<file path="src/rtl/cfg_regfile.sv">
// cfg_regfile: configuration register file with RW control registers,
// RO status registers, a W1C sticky event register and interrupt output.
// Optional macro CFG_SHADOW_EN: control writes land in shadow registers and
// take effect together on a write to COMMIT_ADDR.
module cfg_regfile #(
  parameter int unsigned CFG_DATA_WIDTH = 32,
  parameter int unsigned CFG_ADDR_WIDTH = 5,
  parameter int          NUM_RW         = 16,
  parameter int          NUM_RO         = 8
) (
  input  logic                             axi_clk,
  input  logic                             axi_rst_n,
  input  logic [CFG_DATA_WIDTH-1:0]        cfg_wr_data,
  input  logic [CFG_ADDR_WIDTH-1:0]        cfg_wr_addr,
  input  logic                             cfg_wr_en,
  input  logic [CFG_ADDR_WIDTH-1:0]        cfg_rd_addr,
  input  logic                             cfg_rd_en,
  output logic [CFG_DATA_WIDTH-1:0]        cfg_rd_data,
  output logic [NUM_RW*CFG_DATA_WIDTH-1:0] cfg_reg,
  output logic [NUM_RW-1:0]                cfg_reg_en,
  input  logic [NUM_RO*CFG_DATA_WIDTH-1:0] sts_in,
  input  logic [CFG_DATA_WIDTH-1:0]        evt_in,
  output logic                             irq
);

  localparam int unsigned W           = CFG_DATA_WIDTH;
  localparam int unsigned AW          = CFG_ADDR_WIDTH;
  localparam int          EVT_ADDR    = NUM_RW + NUM_RO;
  localparam int          COMMIT_ADDR = EVT_ADDR + 1;

  // Reject address maps that do not fit or have no control registers
  if ((longint'(NUM_RW) + longint'(NUM_RO) + 64'sd2 > (longint'(1) << AW)) ||
      (NUM_RW < 1) || (NUM_RO < 0)) begin : g_bad_params
    $error("cfg_regfile: illegal NUM_RW/NUM_RO/CFG_ADDR_WIDTH combination");
  end

  // Stored control values (the shadow copy when double-buffering)
  logic [W-1:0]      ctrl_q [NUM_RW];
  logic [W-1:0]      sticky_q;
  logic [NUM_RW-1:0] wr_sel_c;
  logic              wr_evt_c;
  logic [W-1:0]      rd_mux_c;

  // Write address decode
  always_comb begin
    wr_sel_c = '0;
    wr_evt_c = 1'b0;
    if (cfg_wr_en) begin
      for (int k = 0; k < NUM_RW; k++) begin
        if (cfg_wr_addr == AW'(k)) wr_sel_c[k] = 1'b1;
      end
      wr_evt_c = (cfg_wr_addr == AW'(EVT_ADDR));
    end
  end

  // Read mux over pre-write state; unmapped and commit addresses read as 0
  always_comb begin
    rd_mux_c = '0;
    for (int k = 0; k < NUM_RW; k++) begin
      if (cfg_rd_addr == AW'(k)) rd_mux_c = ctrl_q[k];
    end
    for (int j = 0; j < NUM_RO; j++) begin
      if (cfg_rd_addr == AW'(NUM_RW + j)) rd_mux_c = sts_in[j*W +: W];
    end
    if (cfg_rd_addr == AW'(EVT_ADDR)) rd_mux_c = sticky_q;
  end

  // Control storage, sticky events (set beats clear), read data and irq
  always_ff @(posedge axi_clk) begin
    if (!axi_rst_n) begin
      for (int k = 0; k < NUM_RW; k++) ctrl_q[k] <= '0;
      sticky_q    <= '0;
      cfg_rd_data <= '0;
      irq         <= 1'b0;
    end else begin
      for (int k = 0; k < NUM_RW; k++) begin
        if (wr_sel_c[k]) ctrl_q[k] <= cfg_wr_data;
      end
      sticky_q    <= (sticky_q & ~(wr_evt_c ? cfg_wr_data : W'(0))) | evt_in;
      cfg_rd_data <= cfg_rd_en ? rd_mux_c : W'(0);
      irq         <= |sticky_q;
    end
  end

`ifdef CFG_SHADOW_EN

  logic [W-1:0]      active_q [NUM_RW];
  logic [NUM_RW-1:0] dirty_q;
  logic              wr_commit_c;

  // Commit strobe decode
  always_comb begin
    wr_commit_c = cfg_wr_en && (cfg_wr_addr == AW'(COMMIT_ADDR));
  end

  // Commit copies every shadow, pulses only the registers written since
  always_ff @(posedge axi_clk) begin
    if (!axi_rst_n) begin
      for (int k = 0; k < NUM_RW; k++) active_q[k] <= '0;
      dirty_q    <= '0;
      cfg_reg_en <= '0;
    end else if (wr_commit_c) begin
      for (int k = 0; k < NUM_RW; k++) active_q[k] <= ctrl_q[k];
      dirty_q    <= '0;
      cfg_reg_en <= dirty_q;
    end else begin
      dirty_q    <= dirty_q | wr_sel_c;
      cfg_reg_en <= '0;
    end
  end

  for (genvar k = 0; k < NUM_RW; k++) begin : g_cfg_out
    assign cfg_reg[k*W +: W] = active_q[k];
  end

`else

  // Update pulse lines up with the first cycle the new value is visible
  always_ff @(posedge axi_clk) begin
    if (!axi_rst_n) begin
      cfg_reg_en <= '0;
    end else begin
      cfg_reg_en <= wr_sel_c;
    end
  end

  for (genvar k = 0; k < NUM_RW; k++) begin : g_cfg_out
    assign cfg_reg[k*W +: W] = ctrl_q[k];
  end

`endif

endmodule

</file>
<file path="config.mk">
export PLATFORM = ihp-sg13g2
export DESIGN_NAME = cfg_regfile
export DESIGN_NICKNAME = d
export VERILOG_FILES = /design/src/rtl/cfg_regfile.sv
export SDC_FILE = /design/constraint.sdc
export NUM_CORES = 1
export LEC_CHECK = 0
export ABC_AREA = 1
export BUFFER_PORTS_ARGS = -buffer_cell sg13g2_buf_2
export CORE_MARGIN = 20
export CORE_UTILIZATION = 49
export DETAILED_ROUTE_END_ITERATION = 7
export PLACE_DENSITY = 0.8
export RECOVER_POWER = 50
export SYNTH_ARGS = -nofsm -noshare
export SYNTH_HDL_FRONTEND = slang
export SYNTH_SLANG_ARGS = --single-unit
</file>
<file path="constraint.sdc">
create_clock -name axi_clk -period 1.3 [get_ports axi_clk]
set_clock_uncertainty 0.15 [all_clocks]
set_input_delay 0.26 -clock axi_clk [delete_from_list [all_inputs] [get_ports axi_clk]]
set_output_delay 0.26 -clock axi_clk [all_outputs]
set_load 0.005 [all_outputs]
</file>
# Yosys cells after proc, flatten, opt, wreduce, memory -nomap -nowiden
# Memory sizes are Yosys's and may differ from the RTL's.
# Cells that the tools add are included.
op_classes:
  n_eq_ne: 40
  n_bitwise: 19
  mux: 109
  reduce_logical: 4
op_table:
  columns: ["operator", "n"]
  rows:
  - ["32-bit two-way mux", 42]
  - ["5-bit by 4-bit == test with 1-bit output, second input constant", 16]
  - ["1-bit two-way mux", 66]
  - ["5-bit == test, second input constant", 10]
  - ["5-bit by 3-bit == test with 1-bit output, second input constant", 8]
  - ["32-bit bitwise AND", 1]
  - ["32-bit inverter", 1]
  - ["32-bit bitwise OR", 1]
  - ["32-bit OR reduction", 1]
  - ["5-bit by 2-bit == test with 1-bit output, second input constant", 4]
  - ["16-bit two-way mux", 1]
  - ["1-bit bitwise OR", 16]
  - ["5-bit by 1-bit == test with 1-bit output, second input constant", 2]
  - ["5-bit zero test", 2]
  - ["2-bit AND reduction", 1]
word_totals:
  elab_cells: 177
  ramBits: 512
  input_bits: 334
  reg_bits: 81
  mem_count: 1
mem_list:
  columns: ["name", "depth", "width", "read_ports", "rd_ports_with_merged_regs", "write_ports", "line", "source"]
  rows:
  - ["ctrl_q", 16, 32, 16, 0, 16, "38", "logic [W-1:0] ctrl_q [NUM_RW];"]

# Longest topological paths before layout
# Gate-level depths: netlist (run 1).
depth:
  depth_word: 26
  mapped_depth: 14

# Worst setup path before layout (run 1)
# OpenSTA, ideal clock, no wires.
synth_timing:
  path_kind: "input -> register"
  startpoint: "input port cfg_rd_addr[2]"
  endpoint: "register cfg_rd_data[17]"
  t_required_ns: 1.022
  path_slack_ns: -0.054
  setup_ns: 0.128
  t_arrival_ns: 1.076
  stages: 13
  path_buffers: 5
  cell_sequence: "buf_8 > nor2_2 > buf_8 > nand2_2 > buf_8 > nor2_2 > buf_8 > buf_8 > nand2_1 > nand2_1 > nor2_1 > nor2b_1 > a21oi_2"
synth_via:
  elab_chain_len: 26
  word_cells_on_any_way: 50
synth_rtl:
  columns: ["element", "line", "source"]
  rows:
  - ["start, declared", "16", "input logic [CFG_ADDR_WIDTH-1:0] cfg_rd_addr,"]
  - ["5-bit zero test", "60", "if (cfg_rd_addr == AW'(k)) rd_mux_c = ctrl_q[k];"]
  - ["32-bit two-way mux (16 in series)", "60", null]
  - ["32-bit two-way mux (8 in series)", "63", "if (cfg_rd_addr == AW'(NUM_RW + j)) rd_mux_c = sts_in[j*W +: W];"]
  - ["32-bit two-way mux (*)", "65", "if (cfg_rd_addr == AW'(EVT_ADDR)) rd_mux_c = sticky_q;"]
  - ["end signal, assigned", "80", "cfg_rd_data <= cfg_rd_en ? rd_mux_c : W'(0);"]
  - ["end, declared", "18", "output logic [CFG_DATA_WIDTH-1:0] cfg_rd_data,"]
# Mark *: on every way between the ends. The rest lies on a longest branch, timed or not.
# A chain may end at the register's enable or synchronous reset.

# Worst setup path after layout (run 1)
layout_timing:
  startpoint: "input port cfg_rd_addr[1]"
  endpoint: "register cfg_rd_data[10]"
# The elaborated chain is that of the path after synthesis.

==> metrics.md, run 1 <==
| Metric | Value |
|---|---|
| FF-to-FF End | irq$_SDFF_PN0_ |
| Power, Total | 45.20 mW |
| Clock tree root driver cell | buf_16 |
| Final Util | a little under three quarters |
| Outcome | complete, but fails checks |
| CTS H-tree lvls | 4 |
| Top delay family on crit path | simple AND/OR/NAND/NOR gates |
| Clock transition at the registers of the reported paths | 0.03 ns |
| Fin. Hold Viols | 0 |
| Flops & latches, synth | around 590 |
| Syn avg cell area | ~15 um^2 |
| Fin. max-slew vios | 0 |
| PwrDens | 556.3 mW/mm^2 |
| Register area share after synthesis | 51.09% |
| DP Worst Slack | -0.5743 ns |
| Critical path startpoint | cfg_rd_addr[1] |
| Total GRT Usage | 21.53% |
| Vias in the first global route | about 34k |
| Wire per inst | 42.36 um |
| Cell internal pwr | approximately 37 mW |
| Crit. End Element | flip-flop |
| CP max stage delay | 0.19 ns |
| CP Depth | 12 |
| First-pass GRT wire length | 330,000 um |
| Hold Path Class | in -> reg |
| CTS Buf Count | between 90 and 100 |
| Final setup fails | 45 |
| Worst Setup EP | cfg_rd_data[10]$_SDFF_PN0_ |
| Worst skew pair latency | approximately 0.35 ns |
| # DRC | 0 |
| Share of layout cells above drive strength 1 | 24.72% |
| Clk sinks | 593 |
| Violated checks | fanout limit, setup timing |
| Die Area | 0.1449 mm^2 |
| Initial antenna violation count | 0 |
| Post-DP HPWL | approximately 200,000 um |
| CP Buf/Inv Count | 5 |
| Unrepaired setup endpoints after global routing | yes |
| Peak supply drop | 0.02174 V |
| Slew headroom | 81.88% |
| Die X | 380.6 um |
| CTS tree | built |
| Kind of critical path | in -> reg |
| Drt pass-1 iters | 6 |
| Net Switching | between 8 and 9 mW |
| Vias | 37.35k |
| Well-Tap Cells | 0 |
| Clock power frac | ~37% |
| Port Buffers | 894 |
| Area grow syn2layout | 42.90% |
| Core area | 0.1145 mm^2 |
| CP Max Fanout | 8 |
| Yosys warning total | 1 |
| Post-Route WL | around 250,000 um |
| Bufs on Longest Clock Path | 3 |
| Tmin final | 1.411 ns |
| R2r startpoint | sticky_q[29]$_SDFF_PN0_ |
| DRT iter0 DRCs | 4,645 |
| Largest net degree at the start of global routing | 17 |
| Fin worst setup slack | -0.1113 ns |
| Hold slack | 0.07580 ns |
| I/O pin count | between 800 and 900 |
| Vias per Instance | around 6.3 |
| Post-route ant nets | 0 |
| Cell count after synthesis | 3,844 |
| Die Y | 380.6 um |
| Max-fanout violation count | 1 |
| Mapped Area | 0.05686 mm^2 |
| ANT cells | 0 |
| Max_cap viols | 0 |
| Sw Ratio | 17.71% |
| Site row count | 89 |
| Sequential Power Share | 55.5% |
| Required @ worst endpoint | 1.38 ns |
| Total congestion overflow | 0 |
| Initial Utilization | between 40% and 50% |
| CP startpoint kind | input pin |
| Leak pwr | 2765 nW |
| Yosys cell types | 26 |
| R2r setup slk | about 0.05 ns |
| Worst Tran Pin Value | approximately 0.45 ns |
| Cells along the critical path | buf_4 -> inv_1 -> nand3_1 -> buf_8 -> buf_1 -> nor2_2 -> buf_4 -> nand2_1 -> nor2b_2 -> nand2_1 -> nor2_1 -> a21oi_2 |
| Net count of the finished layout | 6,239 |
| R2R depth | 5 |
| Comb pwr share | about 7.0% |
| CP arrival | 1.49 ns |
| Routability cong. | 0.6537 |
| CP max stage cell | nand3_1 |
| Fmax | between 0.7 and 0.8 GHz |
| Final Cycle Share | 108.6% |
-- cell usage after synthesis --
| cell | n | area, um^2 |
|---|---|---|
| dfrbpq_1 | 593 | 29050 |
| buf_4 | 67 | 972.5 |
| nor3_1 | 89 | 807.4 |
| nand3_1 | 315 | 2858 |
| nor2b_1 | 96 | 870.9 |
| inv_8 | 4 | 72.58 |
| nand2_2 | 36 | 391.9 |
| nand4_1 | 2 | 21.77 |
| tiehi | 1 | 7.258 |
| inv_1 | 197 | 1072 |
| inv_2 | 14 | 101.6 |
| inv_4 | 9 | 97.98 |
| buf_2 | 104 | 943.5 |
| buf_1 | 54 | 391.9 |
| nor3_2 | 4 | 65.32 |
| nor4_2 | 1 | 21.77 |
| nor2_1 | 270 | 1960 |
| nor4_1 | 8 | 87.09 |
| buf_8 | 60 | 1415 |
| buf_16 | 9 | 408.2 |
| nand2_1 | 1258 | 9130 |
| nor2_2 | 29 | 315.7 |
| a22oi_1 | 7 | 75.94 |
| o21ai_1 | 544 | 4935 |
| a21oi_2 | 22 | 319.3 |
| a21oi_1 | 51 | 462.7 |
-- sequential cells by signal, indices dropped and copies added (netlist names) --
register     cells
cfg_rd_data     32
irq              1
cfg_reg_en      16
ctrl_q         512
sticky_q        32
-- how the worst min path moves through the flow --
stage / start / end / slack, ns / depth (start not counted)
after floorplan: ctrl_q[0][72]$_SDFFCE_PN0P_ / ctrl_q[0][72]$_SDFFCE_PN0P_ / 0.13 / 2
after global placement: ctrl_q[0][45]$_SDFFCE_PN0P_ / ctrl_q[0][45]$_SDFFCE_PN0P_ / 0.14 / 2
after detailed placement: ctrl_q[1][212]$_DFFE_PP_ / ctrl_q[1][212]$_DFFE_PP_ / 0.14 / 2
after CTS: evt_in[12] / sticky_q[12]$_SDFF_PN0_ / 0.002 / 3
after global routing: cfg_wr_data[14] / ctrl_q[1][238]$_DFFE_PP_ / 0.01 / 4
final: cfg_wr_data[14] / ctrl_q[1][238]$_DFFE_PP_ / 0.08 / 4
-- metal layers --
metal	wire length [um]	global-route usage (%)	up-vias	part of all wire, %
Metal1	-	-	16340	-
Metal2	103900	48.81	17360	41
Metal3	109100	34.08	3404	44
Metal4	34350	4.590	243	14
Metal5	3085	0.4385	-	1.2
-- power by group through the flow --
stage / Clock, mW / Sequential [mW] / Combinational [mW]
finish: 16.9 / 25.1 / 3.18
global route: 17.3 / 25.1 / 3.31
CTS: 16.6 / 25.1 / 3.00
detailed placement: 0 / 25.3 / 2.83
global placement: 0 / 25.3 / 2.80
floorplan: 0 / 25.2 / 1.10
-- cell usage in the layout, fill, tap and decap left out, drive strengths merged, types with 63 or more instances in the layout --
cell type | synthesis | routed
nand2 | 1294 | 1294
a21oi | 73 | 73
nor2 | 299 | 299
nor2b | 96 | 96
o21ai | 544 | 544
nor3 | 93 | 93
buf | 294 | 1704
dfrbpq | 593 | 593
tiehi | 1 | 593
nand3 | 315 | 315
dlygate4sd3 | 0 | 63
inv | 224 | 225
-- layout make-up --
cell class	count	area, um^2
repair buffers	1669	19370
clock buffers	98	4445
flip-flops and latches	593	29050
inverters	224	1314
multi-input cells	2732	22760
fillers	5253	33240
clock inverters	1	5.443
tie cells	593	4304
-- worst register-to-register path: cells and delay by family, from the launching register on --
kind,cells,stage delay [ns]
buffers and inverters,1,0.15
and+or+nand+nor,4,0.60
DFF,1,0.21
-- through the flow --
stage	area (um^2)	setup TNS, ns	std cells
2_1_floorplan	61400	-1.179	4436
3_3_place_gp	75550	-109.50	5713
5_1_grt	81250	-1.055	5910
3_5_place_dp	75560	-125.84	5714
6_report	81250	-1.661	5910
4_1_cts	81390	-0.1187	5891
-- logic make-up (layout without fill, tap and decap cells) --
| group | Yosys count | count (layout) | synth area share [%] |
|---|---|---|---|
| AOI/OAI and AO/OA | 624 | 624 | 10.19 |
| buffers and inverters | 518 | 1992 | 9.631 |
| DFF | 593 | 593 | 51.09 |
| other | 1 | 593 | 0.01276 |
| and+or+nand+nor | 2108 | 2108 | 29.07 |
-- what timing repair did --
item                                    in CTS  in global routing
setup buffers                               16                 25
pin swaps                                   11                 34
hold buffers                                62                  1
hold endpoints to repair                    76                  1
resized for setup                           47                123
endpoints found under the setup margin      32                 33
(Power assumes the default switching activity.)
==> run 2, diff against run 1 <==
--- a/config.mk
+++ b/config.mk
@@ -7,7 +7,7 @@
 export LEC_CHECK = 0
 export ABC_AREA = 1
 export BUFFER_PORTS_ARGS = -buffer_cell sg13g2_buf_2
-export CORE_MARGIN = 20
+export CORE_MARGIN = 18
 export CORE_UTILIZATION = 49
 export DETAILED_ROUTE_END_ITERATION = 7
 export PLACE_DENSITY = 0.8
==> run 2 against run 1 <==
The run still ends with fanout limit, setup timing unresolved. Critical endpoint is now cfg_rd_data[16]$_SDFF_PN0_. First-iteration DRC count fell by 8.7%. Largest cell class unchanged. Count of clock-buffer cells in the layout unchanged. Register-to-register slack worse by 0.13 ns. Combinational power decreased by 2%. Power down 0.26%. Via count up 0.64%. Sequential cell count unchanged.
==> metrics.md, run 2 (synthesis gave the netlist of run 1 again) <==
| Metric | Value |
|---|---|
| Drt pass-1 iters | 5 (-1) |
| Unrepaired setup endpoints after global routing | yes |
| Tmin final | 1.441 ns (+0.03009 ns) |
| Clock tree root driver cell | buf_16 |
| Area grow syn2layout | 41.49% |
| Required @ worst endpoint | 1.35 ns (-0.03 ns) |
| Hold Path Class | in -> reg |
| Site row count | 89 (unchanged) |
| Placed Area | 0.07501 mm^2 (-0.73%) |
| CTS tree | built |
| Die Area | 0.1419 mm^2 (-2.1%) |
| Largest Register | ctrl_q |
| Post-route ant nets | 0 (unchanged) |
| CP startpoint kind | input pin |
| Outcome | complete, but fails checks |
| Vias | 37.59k (+0.64%) |
| Post-Route WL | 250,100 um (-0.11%) |
| Die X | 376.6 um (-1.1%) |
| Fin. max-slew vios | 0 (unchanged) |
| Initial antenna violation count | 2 (+2) |
| Final Cycle Share | 110.9% (+2.3 points) |
| CP max stage delay | 0.40 ns (+0.21 ns) |
| Worst skew pair latency | 0.34 ns (about the same) |
| Fin. Hold Viols | 0 (unchanged) |
| CP arrival | 1.49 ns (about the same) |
| Net count of the finished layout | 6,268 (+0.46%) |
| First-pass GRT wire length | 331,700 um (+0.51%) |
| Final instance area | 0.08044 mm^2 (-0.99%) |
| Post-DP HPWL | 203,600 um (about the same) |
| Final setup fails | 151 (+240%) |
| Clock transition at the registers of the reported paths | 0.03 ns (about the same) |
| Most frequent cells in the layout | nand2_1 (1,233), buf_1 (673), buf_2 (646) |
| Fmax | 0.6938 GHz (-2.1%) |
| DRT iter0 DRCs | 4,242 (-8.7%) |
| Most common cell after layout, fill and taps aside | nand2_1 |
| Core area | 0.1145 mm^2 (unchanged) |
| Wire per inst | 42.11 um (-0.60%) |
| Die Y | 376.6 um (-1.1%) |
| Slew headroom | 80.44% (-1.4 points) |
| Vias in the first global route | 34.32k (+0.50%) |
| Total congestion overflow | 0 (unchanged) |
| Most used cell, CP | buf_8 |
| CTS Buf Count | 92 (unchanged) |
| Kind of critical path | in -> reg |
| Top Registers | ctrl_q x512, cfg_rd_data x32, sticky_q x32 |
| Crit. End Element | flip-flop |
| Max-fanout violation count | 1 (unchanged) |
| Vias per Instance | 6.329 (+0.15%) |
| Fillers | 5,545 (+5.6%) |
| Final Util | 70.26% (-0.70 points) |
| Largest register FFs | 512 (unchanged) |
| PwrDens | 560.4 mW/mm^2 (+0.73%) |
| Share of layout cells above drive strength 1 | 20.91% (-3.8 points) |
| Max_cap viols | 0 (unchanged) |
| # DRC | 0 (unchanged) |
| Power, Total | 45.08 mW (-0.26%) |
| Cells along the critical path | buf_16 -> inv_8 -> buf_8 -> nor2_2 -> buf_8 -> nand3_1 -> buf_8 -> nor2b_2 -> nor2_2 -> nand3_1 -> nor2b_1 -> a21oi_2 |
| CP max stage cell | nand3_1 |
| Fin worst setup slack | -0.1414 ns (-0.03009 ns) |
| Initial Utilization | 49.66% (unchanged) |
| CP Max Fanout | 8 (unchanged) |
| Bufs on Longest Clock Path | 3 (unchanged) |
| Clk sinks | 593 (unchanged) |
| Well-Tap Cells | 0 (unchanged) |
| Total GRT Usage | 21.97% (+0.44 points) |
| CTS H-tree lvls | 4 (unchanged) |
| Violated checks | fanout limit, setup timing |
| Leak pwr | 2737 nW (-1.0%) |
| Largest net degree at the start of global routing | 17 (unchanged) |
| Routability cong. | 0.6497 (-0.61%) |
| Worst Tran Pin Value | 0.4904 ns (+0.03618 ns) |
| Peak supply drop | 0.02574 V (+18%) |
| ANT cells | 0 (unchanged) |
| DP Worst Slack | -0.6730 ns (-0.09867 ns) |
| Port Buffers | 894 (unchanged) |
| I/O pin count | 895 (unchanged) |
## run 2: changes by cell type in the layout (fill, tap and decap cells not counted), moves of 5 or more
cell,previous run,this run
buf_1,471,673
buf_16,128,121
buf_2,790,646
buf_4,114,109
buf_8,201,185
nand2_1,1191,1233
nand2_2,103,61
nor2_1,236,242
nor2_2,63,57
## run 2: path summary, 6_finish.rpt
| path | to | depth (start not counted) | startpoint | slack [ns] |
|---|---|---|---|---|
| max reg2reg | cfg_rd_data[16]$_SDFF_PN0_ | 5 | ctrl_q[0][48]$_SDFFCE_PN0P_ | -0.08 |
| min reg2reg | ctrl_q[0][148]$_SDFFCE_PN0P_ | 2 | ctrl_q[0][148]$_SDFFCE_PN0P_ | 0.15 |
| min | ctrl_q[0][141]$_SDFFCE_PN0P_ | 3 | cfg_wr_data[13] | 0.09 |
| max | cfg_rd_data[16]$_SDFF_PN0_ | 12 | cfg_rd_addr[0] | -0.14 |
## run 2: repair_timing
| item | 4_1_cts | 5_1_grt |
|---|---|---|
| hold buffers | 62 | 0 |
| pin swaps | 12 | 13 |
| endpoints found under the hold margin | 76 | 0 |
| setup endpoints to repair | 32 | 35 |
| setup buffers | 20 | 8 |
| gates resized for setup | 64 | 78 |
| cloned | 0 | 0 |
## run 2: per-layer routing
layer   share of wire, %  routed length [um]  GRT usage [%]  vias to the layer above
Metal5               1.2                3026         0.4630                        -
Metal4                14               34250          4.577                      200
Metal3                43              107900          34.48                     3356
Metal2                42              104800          50.31                    17620
Metal1                 -                   -              -                    16410
## run 2: final cells by class
class	instances	area, um^2	area share, %
tie cells	593	4304	5.350
repair buffers	1698	18750	23.30
clock inverters	1	5.443	0.006767
inverters	224	1332	1.656
multi-input cells	2732	22560	28.04
flip-flops and latches	593	29050	36.12
clock buffers	98	4445	5.526
## run 2: worst max-delay path: cells and delay by family
kind | cells | cell delay, ns
simple gates | 6 | 0.80
buf+inv | 5 | 0.33
compound gates | 1 | 0.10
## run 2: report_power, final
group / internal [mW] / total (mW) / switching, mW
Combinational: 1.22 / 3.11 / 1.89
Clock: 11.0 / 16.9 / 5.91
Sequential: 25.0 / 25.1 / 0.137
Total: 37.1 / 45.1 / 7.94
## run 2: per-stage QoR
step | hold WS, ns | TNS, ns | instances
6_report | 0.08502 | -4.638 | 5939
5_1_grt | 0.04533 | -6.229 | 5939
4_1_cts | 0.02655 | -0.04089 | 5934
3_5_place_dp | 0.1386 | -116.62 | 5753
3_3_place_gp | 0.1372 | -100.45 | 5753
2_1_floorplan | 0.1322 | -1.179 | 4436
